File: config.mk
export PLATFORM = ihp-sg13g2
export DESIGN_NAME = fifo_rd_port_flat
export DESIGN_NICKNAME = d
export VERILOG_FILES = /design/src/rtl/fifo_pkg.sv /design/src/rtl/fifo_rd_port_if.sv /design/src/rtl/fifo_rd_outreg.sv /design/src/rtl/fifo_rd_port.sv /design/src/flat_wrapper.sv
export SDC_FILE = /design/constraint.sdc
export NUM_CORES = 1
export LEC_CHECK = 0
export ABC_CLOCK_PERIOD_IN_PS = 2700
export BUFFER_PORTS_ARGS = -buffer_cell sg13g2_buf_2
export CORE_ASPECT_RATIO = 1.1
export CORE_MARGIN = 20
export CORE_UTILIZATION = 55
export CTS_CLUSTER_DIAMETER = 60
export DETAILED_ROUTE_END_ITERATION = 10
export PLACE_DENSITY = 0.83
export SYNTH_ARGS = -nofsm -noshare
export SYNTH_HDL_FRONTEND = slang
export SYNTH_SLANG_ARGS = --single-unit
File: constraint.sdc
create_clock -name rclk -period 2.7 [get_ports rclk]
set_input_delay 0.405 -clock rclk [delete_from_list [all_inputs] [get_ports rclk]]
set_output_delay 0.405 -clock rclk [all_outputs]
set_load 0.1 [all_outputs]
File: src/rtl/fifo_pkg.sv
// Shared FIFO defaults and Gray-code helpers, used by both read- and write-side pointer blocks.
package fifo_pkg;

  localparam int unsigned DATASIZE_DEF = 8;
  localparam int unsigned ADDRSIZE_DEF = 4;

  // Output register occupancy: dout empty or holding an unconsumed word
  typedef enum logic {
    OUT_EMPTY = 1'b0,
    OUT_VALID = 1'b1
  } out_state_e;

  // Helpers work on a zero-extended 32-bit word; callers narrow the result with a width cast
  function automatic logic [31:0] bin2gray(input logic [31:0] b);
    return b ^ (b >> 1);
  endfunction

  function automatic logic [31:0] gray2bin(input logic [31:0] g);
    logic [31:0] b;
    b = g;
    for (int i = 1; i < 32; i++) begin
      b = b ^ (g >> i);
    end
    return b;
  endfunction

endpackage

File: src/rtl/fifo_rd_port_if.sv
// Read-port bundle: memory read path, pointer exchange and the consumer handshake.
interface fifo_rd_port_if
  import fifo_pkg::*;
#(
  parameter int unsigned DATASIZE = DATASIZE_DEF,
  parameter int unsigned ADDRSIZE = ADDRSIZE_DEF
) ();

  logic [ADDRSIZE:0]   rq2_wptr;
  logic [DATASIZE-1:0] rdata;
  logic [ADDRSIZE-1:0] raddr;
  logic [ADDRSIZE:0]   rptr;
  logic                rempty;
  logic [ADDRSIZE:0]   rlevel;
  logic [DATASIZE-1:0] dout;
  logic                dout_valid;
  logic                dout_ready;

  // Read-port block side
  modport master (
    input  rq2_wptr, rdata, dout_ready,
    output raddr, rptr, rempty, rlevel, dout, dout_valid
  );

  // Memory / write-side / consumer side
  modport slave (
    output rq2_wptr, rdata, dout_ready,
    input  raddr, rptr, rempty, rlevel, dout, dout_valid
  );

endinterface

File: src/rtl/fifo_rd_outreg.sv
// Output register stage: decides when a memory word is popped and holds it until consumed.
module fifo_rd_outreg
  import fifo_pkg::*;
#(
  parameter int unsigned DATASIZE = DATASIZE_DEF
) (
  input  logic                clk,
  input  logic                rst,
  input  logic                rempty,
  input  logic [DATASIZE-1:0] rdata,
  input  logic                dout_ready,
  output logic                pop_c,
  output logic [DATASIZE-1:0] dout,
  output logic                dout_valid
);

  out_state_e          state_q, state_d;
  logic [DATASIZE-1:0] dout_q, dout_d;

  // State and data register; reset discards any held word
  always_ff @(posedge clk) begin
    if (rst) begin
      state_q <= OUT_EMPTY;
      dout_q  <= '0;
    end else begin
      state_q <= state_d;
      dout_q  <= dout_d;
    end
  end

  // Pop whenever a word is available and the register is free or being drained
  always_comb begin
    state_d = state_q;
    dout_d  = dout_q;
    pop_c   = 1'b0;
    case (state_q)
      OUT_EMPTY: begin
        if (!rempty) begin
          pop_c   = 1'b1;
          dout_d  = rdata;
          state_d = OUT_VALID;
        end
      end
      OUT_VALID: begin
        if (dout_ready) begin
          if (!rempty) begin
            pop_c  = 1'b1;
            dout_d = rdata;
          end else begin
            state_d = OUT_EMPTY;
          end
        end
      end
    endcase
  end

  assign dout       = dout_q;
  assign dout_valid = (state_q == OUT_VALID);

endmodule

File: src/rtl/fifo_rd_port.sv
// Async-FIFO read port: Gray/binary read pointer, empty flag, fill level and output register.
module fifo_rd_port
  import fifo_pkg::*;
#(
  parameter int unsigned DATASIZE = DATASIZE_DEF,
  parameter int unsigned ADDRSIZE = ADDRSIZE_DEF
) (
  input  logic           rclk,
  input  logic           rrst,
  fifo_rd_port_if.master rif
);

  localparam int unsigned PTRW = ADDRSIZE + 1;

  logic [PTRW-1:0] rbin_q, rbin_d;
  logic [PTRW-1:0] rptr_q, rptr_d;
  logic [PTRW-1:0] rlevel_q, rlevel_d;
  logic [PTRW-1:0] wbin_c;
  logic            rempty_q, rempty_d;
  logic            pop_c;

  fifo_rd_outreg #(
    .DATASIZE (DATASIZE)
  ) u_outreg (
    .clk        (rclk),
    .rst        (rrst),
    .rempty     (rempty_q),
    .rdata      (rif.rdata),
    .dout_ready (rif.dout_ready),
    .pop_c      (pop_c),
    .dout       (rif.dout),
    .dout_valid (rif.dout_valid)
  );

  // Next pointer, empty flag and level all look ahead through this cycle's pop
  always_comb begin
    wbin_c   = PTRW'(gray2bin(32'(rif.rq2_wptr)));
    rbin_d   = rbin_q + PTRW'(pop_c);
    rptr_d   = PTRW'(bin2gray(32'(rbin_d)));
    rempty_d = (rptr_d == rif.rq2_wptr);
    rlevel_d = wbin_c - rbin_d;
  end

  // Pointer and flag registers
  always_ff @(posedge rclk) begin
    if (rrst) begin
      rbin_q   <= '0;
      rptr_q   <= '0;
      rempty_q <= 1'b1;
      rlevel_q <= '0;
    end else begin
      rbin_q   <= rbin_d;
      rptr_q   <= rptr_d;
      rempty_q <= rempty_d;
      rlevel_q <= rlevel_d;
    end
  end

  assign rif.raddr  = rbin_q[ADDRSIZE-1:0];
  assign rif.rptr   = rptr_q;
  assign rif.rempty = rempty_q;
  assign rif.rlevel = rlevel_q;

endmodule

File: src/flat_wrapper.sv
// flat-port wrapper written by rule: the top's interface ports become plain ports
module fifo_rd_port_flat import fifo_pkg::*;
#(
  parameter int unsigned DATASIZE = DATASIZE_DEF,
  parameter int unsigned ADDRSIZE = ADDRSIZE_DEF
)
  (rclk, rrst, rif_rq2_wptr, rif_rdata, rif_dout_ready, rif_raddr, rif_rptr, rif_rempty, rif_rlevel, rif_dout, rif_dout_valid);
  fifo_rd_port_if #(.DATASIZE(DATASIZE), .ADDRSIZE(ADDRSIZE)) rif_i ();
  input  logic rclk;
  input  logic rrst;
  input wire logic [$bits(rif_i.rq2_wptr)-1:0] rif_rq2_wptr;
  input wire logic [$bits(rif_i.rdata)-1:0] rif_rdata;
  input wire logic [$bits(rif_i.dout_ready)-1:0] rif_dout_ready;
  output wire logic [$bits(rif_i.raddr)-1:0] rif_raddr;
  output wire logic [$bits(rif_i.rptr)-1:0] rif_rptr;
  output wire logic [$bits(rif_i.rempty)-1:0] rif_rempty;
  output wire logic [$bits(rif_i.rlevel)-1:0] rif_rlevel;
  output wire logic [$bits(rif_i.dout)-1:0] rif_dout;
  output wire logic [$bits(rif_i.dout_valid)-1:0] rif_dout_valid;
  assign rif_i.rq2_wptr = rif_rq2_wptr;
  assign rif_i.rdata = rif_rdata;
  assign rif_i.dout_ready = rif_dout_ready;
  assign rif_raddr = rif_i.raddr;
  assign rif_rptr = rif_i.rptr;
  assign rif_rempty = rif_i.rempty;
  assign rif_rlevel = rif_i.rlevel;
  assign rif_dout = rif_i.dout;
  assign rif_dout_valid = rif_i.dout_valid;
  fifo_rd_port #(.DATASIZE(DATASIZE), .ADDRSIZE(ADDRSIZE)) u_core (.rclk(rclk), .rrst(rrst), .rif(rif_i));
endmodule
After elaboration in Yosys (flattened, before gate mapping)

Cells that the tools add are included.

Bits of input ports: 16
Word-level logic and storage cells: 24
Bits in read-only memories: 0
Bits in registers: 25
Memories kept: 0
Bits in latches: 0
Bits in writable memories: 0

Reduce and logical (&&, ||, !) cells: 0
Multipliers: 0
Eq/ne operators: 2
Divide/modulo/power cells: 0
Add/sub/neg operators: 2
Bitwise logic cells: 6
Muxes and demuxes: 8
Shift operators: 0
$lt $le $gt $ge: 0

Operators with widths:

| kind                                          | number |
|---|---|
| 2-to-1 mux 8 bit                              | 2 |
| one-hot mux 8 bit (2 select lines)            | 1 |
| XOR 5 x 4 -> 5 bit                            | 2 |
| adder 5 x 1 -> 5 bit                          | 1 |
| equality test 5 bit                           | 1 |
| subtractor 5 bit                              | 1 |
| XOR 5 x 1 -> 5 bit                            | 1 |
| XOR 5 x 2 -> 5 bit                            | 1 |
| XOR 5 x 3 -> 5 bit                            | 1 |
| one-hot mux 1 bit (2 select lines)            | 2 |
| 2-to-1 mux 1 bit                              | 3 |
| inequality test 2 bit (second input constant) | 1 |
| NOT 1 bit                                     | 1 |

Logic depth before layout (Yosys ltp)

Gate-level depths: netlist of the first run.

Word-level depth: 6
Depth in mapped cells: 9
Mapped depth without buffers: 8

Modules after synthesis

Synthesis of the first run repeated with hierarchy kept, for this count alone.

Cells, all modules: 159
Area total of the unflattened synthesis: 2667.1 sq um

By module, submodules not included:

| module         | cells an instance | seq. area each (sq um) | area an instance (sq um) | instances |
|---|---|---|---|---|
| fifo_rd_port   | 119               | 734.8                  | 1856.1                   | 1 |
| fifo_rd_outreg | 40                | 440.9                  | 811.0                    | 1 |

Worst setup path before layout of the first run

No wires, ideal clock.

Kind: register -> register
Start point: register u_core.rbin_q[0]
End point: register u_core.rlevel_q[4], in the netlist u_core.rif.rlevel[4]
Stages on the path, launching flop included: 9
Required time: 2.582 ns
Path buffers: 0
Slack: 0.911 ns
Arrival: 1.671 ns
Library setup time: 0.118 ns
Period minus slack after synthesis: 1.789 ns
Cells stage by stage: dfrbpq_1 nand2_1 nor3_2 and2_1 xor2_1 nor2_1 a221oi_1 nand4_1 mux2_1

Word-level cells in the longest chain between the ends: 2

Ends and longest elaborated chain:

| item                   | RTL line           | text |
|---|---|---|
| from (decl)            | fifo_rd_port.sv:15 | `logic [PTRW-1:0] rbin_q, rbin_d;` |
| from (signal assigned) | fifo_rd_port.sv:52 | `rbin_q <= rbin_d;` |
| adder 5 x 1 -> 5 bit   | fifo_rd_port.sv:38 | `rbin_d = rbin_q + PTRW'(pop_c);` |
| subtractor 5 bit       | fifo_rd_port.sv:41 | `rlevel_d = wbin_c - rbin_d;` |
| to (signal assigned)   | fifo_rd_port.sv:55 | `rlevel_q <= rlevel_d;` |
| to (decl)              | fifo_rd_port.sv:17 | `logic [PTRW-1:0] rlevel_q, rlevel_d;` |

Every way passes these cells.
A chain may end at the register's enable or synchronous reset.

Final worst setup path of the first run

Start point: input port rif_rq2_wptr[4]
End point: register u_core.rlevel_q[4], in the netlist u_core.rif.rlevel[4]

Word-level cells in the longest chain between the ends: 5

Ends and longest elaborated chain:

| item                 | RTL line           | text |
|---|---|---|
| from (decl)          | flat_wrapper.sv:11 | `input wire logic [$bits(rif_i.rq2_wptr)-1:0] rif_rq2_wptr;` |
| XOR 5 x 4 -> 5 bit   | fifo_pkg.sv:22     | `b = b ^ (g >> i);` |
| XOR 5 x 3 -> 5 bit   | fifo_pkg.sv:22     |  |
| XOR 5 x 2 -> 5 bit   | fifo_pkg.sv:22     |  |
| XOR 5 x 1 -> 5 bit * | fifo_pkg.sv:22     |  |
| subtractor 5 bit *   | fifo_rd_port.sv:41 |  |

Every way passes the cells marked *; elsewhere a longest branch is shown, timed or not.

==> results of run 1 <==
## worst register-to-register path, stage by stage, from the launching register on
cell and delay [ns]:
dfrbpq_1 0.26, nand2_1 0.09, nor3_2 0.17, and2_1 0.20
xor2_1 0.32, nor2_1 0.12, a221oi_1 0.15, nand4_1 0.13
mux2_1 0.16
## layout make-up
class | count | area [µm²]
Fill cell | 216 | 1300
Sequential cell | 24 | 1180
Inverter | 2 | 12.7
Tie cell | 24 | 174
Timing Repair Buffer | 46 | 405
Clock buffer | 5 | 45.4
Multi-Input combinational cell | 124 | 1270
## power groups by stage
stage          sequential [W]  clock (W)  combinational [W]
3_5_place_dp         0.000533          0           0.000233
3_3_place_gp         0.000531          0           0.000229
5_1_grt              0.000524   0.000124           0.000248
4_1_cts              0.000523   0.000112           0.000234
6_report             0.000523   0.000109           0.000233
2_1_floorplan        0.000633          0          0.0000833
## per-layer routing
metal,vias to the layer above,track usage
Metal3,46,0.0797
Metal5,-,0
Metal4,4,0.00255
Metal2,516,0.162
Metal1,661,-
## stage by stage
| stage | cells | utilization | hold slack (ns) | worst slack (ns) |
|---|---|---|---|---|
| after floorplan | 181 | - | 0.509 | 0.911 |
| after global placement | 220 | 0.693 | 0.286 | 0.816 |
| after detailed placement | 220 | 0.693 | 0.290 | 0.659 |
| after CTS | 225 | 0.704 | 0.308 | 0.869 |
| after global routing | 225 | 0.704 | 0.319 | 0.776 |
| final | 225 | 0.704 | 0.307 | 0.804 |
## cells by family (layout without fill, tap and decap cells)
group / count (synthesis) / in the layout / share of synthesized area
AND/OR/NAND/NOR: 68 / 68 / 0.217
AO/OA/AOI/OAI: 29 / 29 / 0.121
flip-flops: 24 / 24 / 0.465
XOR/XNOR: 22 / 22 / 0.126
buffers and inverters: 9 / 53 / 0.0316
multiplexers: 5 / 5 / 0.0366
other: 1 / 24 / 0.00287
## registers in the layout (all words and copies together), names as in the netlist
name and flops:
u_core.rif.rempty 1, u_core.u_outreg.dout_valid 1, u_core.u_outreg.dout 8, u_core.rbin_q 5, u_core.rif.rptr 4, u_core.rif.rlevel 5
## path summary, 6_finish.rpt
| check | cells after the start | to | start | slack (ns) |
|---|---|---|---|---|
| setup reg to reg | 8 | u_core.rif.rlevel[4] | u_core.rbin_q[0] | 0.98 |
| hold / removal | 2 | u_core.u_outreg.dout[6] | u_core.u_outreg.dout[6] | 0.31 |
| hold reg to reg | 2 | u_core.u_outreg.dout[6] | u_core.u_outreg.dout[6] | 0.31 |
| setup / recovery | 9 | u_core.rif.rlevel[4] | rif_rq2_wptr[4] | 0.80 |
## synthesized netlist by cell type
cell,count
and2_1,3
mux2_2,1
or2_1,1
dfrbpq_1,24
nand3_1,5
nand4_1,1
buf_1,6
xnor2_1,18
xor2_1,4
nor2b_1,6
inv_1,1
a21o_1,2
tiehi,1
o21ai_1,6
nor4_1,1
nor3_2,1
mux2_1,4
nor3_1,1
a22oi_1,2
nor2_1,20
nand2_1,24
inv_2,1
buf_8,1
a21oi_1,13
a221oi_1,6
nand2b_1,5
==> flow_summary.ini, run 1 <==
[power_and_ir_drop]
combPwrFrac = 0.269
p_sw_w = 0.000251
pwr-share-clk = 0.126
intPower_w = 0.000614
p_per_area_nw_per_um2 = 281
leakagePower_nw = 96.1
switching_share = 0.290
total_power_w = 0.000865
ir_drop_uv = 1710
p_seq_frac = 0.605

[clocking]
clk_path_buf_depth = 2
cts_hold_buf = 0
post_cts_resized = 0
clock_sinks = 24
h-tree-depth = 2
postCtsSetupRepairBufs = 0
root_buffer = buf_2
clkLatencyLatePin_ns = 0.20
clk_pin_slew_ns = 0.07
cts_tree = built
cts_made_buffers = 5

[floorplan]
ios = 40
die_y_um = 111
nWellTaps = 0
initial_core_util = 0.578
core_um2 = 4380
die_width_um = 105
die_area_um2 = 11600
rows = 18

[logic_synthesis]
netlist.area_leader.share = 0.465
yosys.area.top_type = dfrbpq_1
synthTopCellsByArea = dfrbpq_1 46%, xnor2_1 10%, nand2_1 6.9%
synth_area_um2 = 2530
yosys_warnings = 1
seq_area_frac_synth = 0.465
syn_area_per_cell_um2 = 16.0
synth-seq-cells = 24
synth_cells = 158
yosysUniqueCellTypes = 26

[sta]
tightestPinTransition_ns = 0.336
fin_skew_ns = 0.00944
rsz0062_at_grt = false
slew_headroom = 0.866
fin_crit_sh = 0.702
finalSetupViolations = 0
finalHoldViolations = 0
drv_fanout = 0
drv_slew = 0
fin_crit_ns = 1.90
setup_tns_ns = 0
fmax_ghz = 0.528

[route]
drt-total-wl_um = 4730
drtIter0Drc = 97
highest_layer = Metal5
wl_metal2_um = 2590
via_per_inst = 5.45
metal4_length_um = 200
final_antenna_net_count = 0
drt_pass1_iterations = 4
routedWlPerCell_um = 21.0
route.detailed.drc = 0
num_vias = 1227
metal3_length_um = 1930

[cells_and_area]
final_area_um2 = 3080
diodes = 0
layout_common_cells = 44 x buf_2, 24 x nand2_1, 24 x dfrbpq_1, 24 x tiehi, 20 x nor2_1
layout-drive-gt1-share = 0.209
final_common_cell = buf_2
areaGrowthSynthToFinish_pct = 21.7
nNetsFinal = 243

[worst_setup_path]
cp_cell_sequence = buf_2, xnor2_1, xnor2_1, nand3_1, a221oi_1, nor2b_1, mux2_1, nand4_1, mux2_1
path_max_fanout = 8
end_kind = register
cp_top_family = XOR/XNOR gates
critPathBufInv = 1
crit_type = in -> reg
slowest_delay_ns = 0.29
crit_slowest_cell = a221oi_1
worstPathRequired_ns = 2.79
crit_path_start_kind = input port
arrival_ns = 1.98

[hold_path]
hold_path_class = reg -> reg

[placement]
gp_congestion = 0.516
portBuffers = 39
hpwlAfterDp_um = 3850
placed_cell_area_um2 = 3030

[global_routing]
grt_pass1_vias = 1194
grt_max_degree = 9
grt_usage = 0.0582
antenna_found_initial = 0
grt_pass1_wl_um = 7390
gr-total-overflow = 0

[flow_run]
cap_violations = 0

[run_status]
status = finished clean
No activity file was read; power rests on OpenSTA's default activity.
==> run 2, diff against run 1 <==
--- a/config.mk
+++ b/config.mk
@@ -5,14 +5,14 @@
 export SDC_FILE = /design/constraint.sdc
 export NUM_CORES = 1
 export LEC_CHECK = 0
-export ABC_CLOCK_PERIOD_IN_PS = 2700
+export ABC_CLOCK_PERIOD_IN_PS = 1900
 export BUFFER_PORTS_ARGS = -buffer_cell sg13g2_buf_2
 export CORE_ASPECT_RATIO = 1.1
 export CORE_MARGIN = 20
-export CORE_UTILIZATION = 55
+export CORE_UTILIZATION = 53
 export CTS_CLUSTER_DIAMETER = 60
 export DETAILED_ROUTE_END_ITERATION = 10
-export PLACE_DENSITY = 0.83
+export PLACE_DENSITY = 0.81
 export SYNTH_ARGS = -nofsm -noshare
 export SYNTH_HDL_FRONTEND = slang
 export SYNTH_SLANG_ARGS = --single-unit
==> constraint.sdc (replaced) <==
create_clock -name rclk -period 1.9 [get_ports rclk]
set_input_delay 0.285 -clock rclk [delete_from_list [all_inputs] [get_ports rclk]]
set_output_delay 0.285 -clock rclk [all_outputs]
set_load 0.1 [all_outputs]
==> run 2 against run 1 <==
Clock power increased by 42%. Sequential cell count stayed put. Sequential share of layout area is 0.18 points lower. Combinational power rose by 44%. Die area grew 2.4%. Sequential power grew 42%. Non-clock buffer count is 2 higher. Cell area is 0.47% higher. Final cell count is 0.89% higher. Count of clock-buffer cells in the layout stayed put. Critical path depth is 1 lower. Clock skew fell by 0.0020 ns. Critical path type is now reg -> reg. Critical endpoint unchanged. Largest cell class unchanged.
==> flow_summary.ini, run 2 (same netlist as run 1, synthesis figures left out) <==
[run_status]
status = finished clean

[power_and_ir_drop]
pwr-share-clk = 0.125
leakagePower_nw = 96.3
p_sw_w = 0.000360
combPwrFrac = 0.272
p_per_area_nw_per_um2 = 399
intPower_w = 0.000874
switching_share = 0.292
ir_drop_uv = 2640
p_seq_frac = 0.603

[worst_setup_path]
reg2reg_to = u_core.rif.rlevel[4]
path_max_fanout = 8
arrival_ns = 1.81
worstPathRequired_ns = 1.98
crit_start = u_core.rbin_q[0]
worstReg2RegStart = u_core.rbin_q[0]
crit_end = u_core.rif.rlevel[4]
crit_type = reg -> reg
crit_path_start_kind = register
reg2reg_depth = 8
rrSetupSlack_ns = 0.17
end_kind = register

[placement]
portBuffers = 39
dp.cells = 222
hpwlAfterDp_um = 3880
gp_congestion = 0.499

[global_routing]
grt_pass1_vias = 1285
grt_pass1_wl_um = 7620
antenna_found_initial = 0
grt_max_degree = 9
gr-total-overflow = 0
grt_usage = 0.0575

[sta]
rsz0062_at_grt = false
drv_slew = 0
fin_skew_ns = 0.00742
fin_crit_sh = 0.910
fmax_ghz = 0.579
finalSetupViolations = 0
tightestPinTransition_ns = 0.325
drv_fanout = 0
slew_headroom = 0.870
fin_crit_ns = 1.73
finalHoldViolations = 0
setup_tns_ns = 0

[flow_run]
cap_violations = 0

[route]
drt-total-wl_um = 4700
drtIter0Drc = 63
drt_pass1_iterations = 4
num_vias = 1254
routedWlPerCell_um = 20.7
via_per_inst = 5.52
final_antenna_net_count = 0
route.detailed.drc = 0

[hold_path]
hold_path_class = in -> reg
hold_path_depth = 2

[cells_and_area]
layout_common_cells = 44 x buf_2, 24 x nand2_1, 24 x dfrbpq_1, 24 x tiehi, 20 x nor2_1
largest_reg_flops = 8
diodes = 0
layout-drive-gt1-share = 0.207
utilization = 0.696
fin_cells = 227
areaGrowthSynthToFinish_pct = 22.3
nNetsFinal = 245
final_common_cell = buf_2

[clocking]
post_cts_resized = 0
root_buffer = buf_2
clk_pin_slew_ns = 0.07
cts_tree = built
h-tree-depth = 2
clock_sinks = 24
clkLatencyLatePin_ns = 0.19
postCtsSetupRepairBufs = 0
cts_made_buffers = 5
clk_path_buf_depth = 2
cts_hold_buf = 0

[floorplan]
initial_core_util = 0.569
core_um2 = 4440
die_area_um2 = 11900
ios = 40
die_y_um = 112
die_width_um = 106
nWellTaps = 0
rows = 18
## run 2: changes by cell type in the layout (fill, tap and decap cells not counted), sizes merged
| cell | delta |
|---|---|
| buf | +2 |
## run 2: worst min-delay path by stage
stage / slack (ns) / from / endpoint
global placement: 0.29 / u_core.u_outreg.dout[2] / u_core.u_outreg.dout[2]
detailed placement: 0.29 / u_core.u_outreg.dout[6] / u_core.u_outreg.dout[6]
floorplan: 0.39 / rif_rdata[3] / u_core.u_outreg.dout[3]
CTS: 0.23 / rrst / u_core.rif.rptr[3]
finish: 0.24 / rrst / u_core.rif.rptr[3]
global route: 0.22 / rrst / u_core.rif.rptr[3]
## run 2: per-stage QoR
step                      hold WS [ns]  area (µm²)  setup slack, ns  power (W)
after global routing             0.222        3090           0.0539    0.00128
after floorplan                  0.389        2700            0.111    0.00102
after detailed placement         0.291        3050            0.122    0.00109
after global placement           0.285        3050            0.213    0.00108
final                            0.239        3090            0.172    0.00123
after CTS                        0.231        3090            0.200    0.00124
## run 2: cell type report
type | count | area [µm²]
Clock buffer | 5 | 45.4
Fill cell | 233 | 1350
Inverter | 2 | 12.7
Multi-Input combinational cell | 124 | 1270
Sequential cell | 24 | 1180
Tie cell | 24 | 174
Timing Repair Buffer | 48 | 419
## run 2: metal layers
metal	global-route usage	vias to the layer above	routed length, µm
Metal5	0	-	0
Metal4	0.00332	0	230
Metal3	0.0865	45	2060
Metal2	0.148	541	2410
Metal1	-	668	-
## run 2: power by group through the flow
stage	logic [W]	registers, W	clock network [W]
global placement	0.000327	0.000756	0
finish	0.000335	0.000744	0.000155
detailed placement	0.000335	0.000758	0
CTS	0.000335	0.000744	0.000159
global route	0.000358	0.000745	0.000176
floorplan	0.000118	0.000900	0
## run 2: worst max-delay path, stage by stage (launching register included)
cell and delay [ns]:
dfrbpq_1 0.28, nand2_1 0.10, nor3_2 0.17, and2_1 0.20
xor2_1 0.30, nor2_1 0.11, a221oi_1 0.16, nand4_1 0.14
mux2_1 0.16
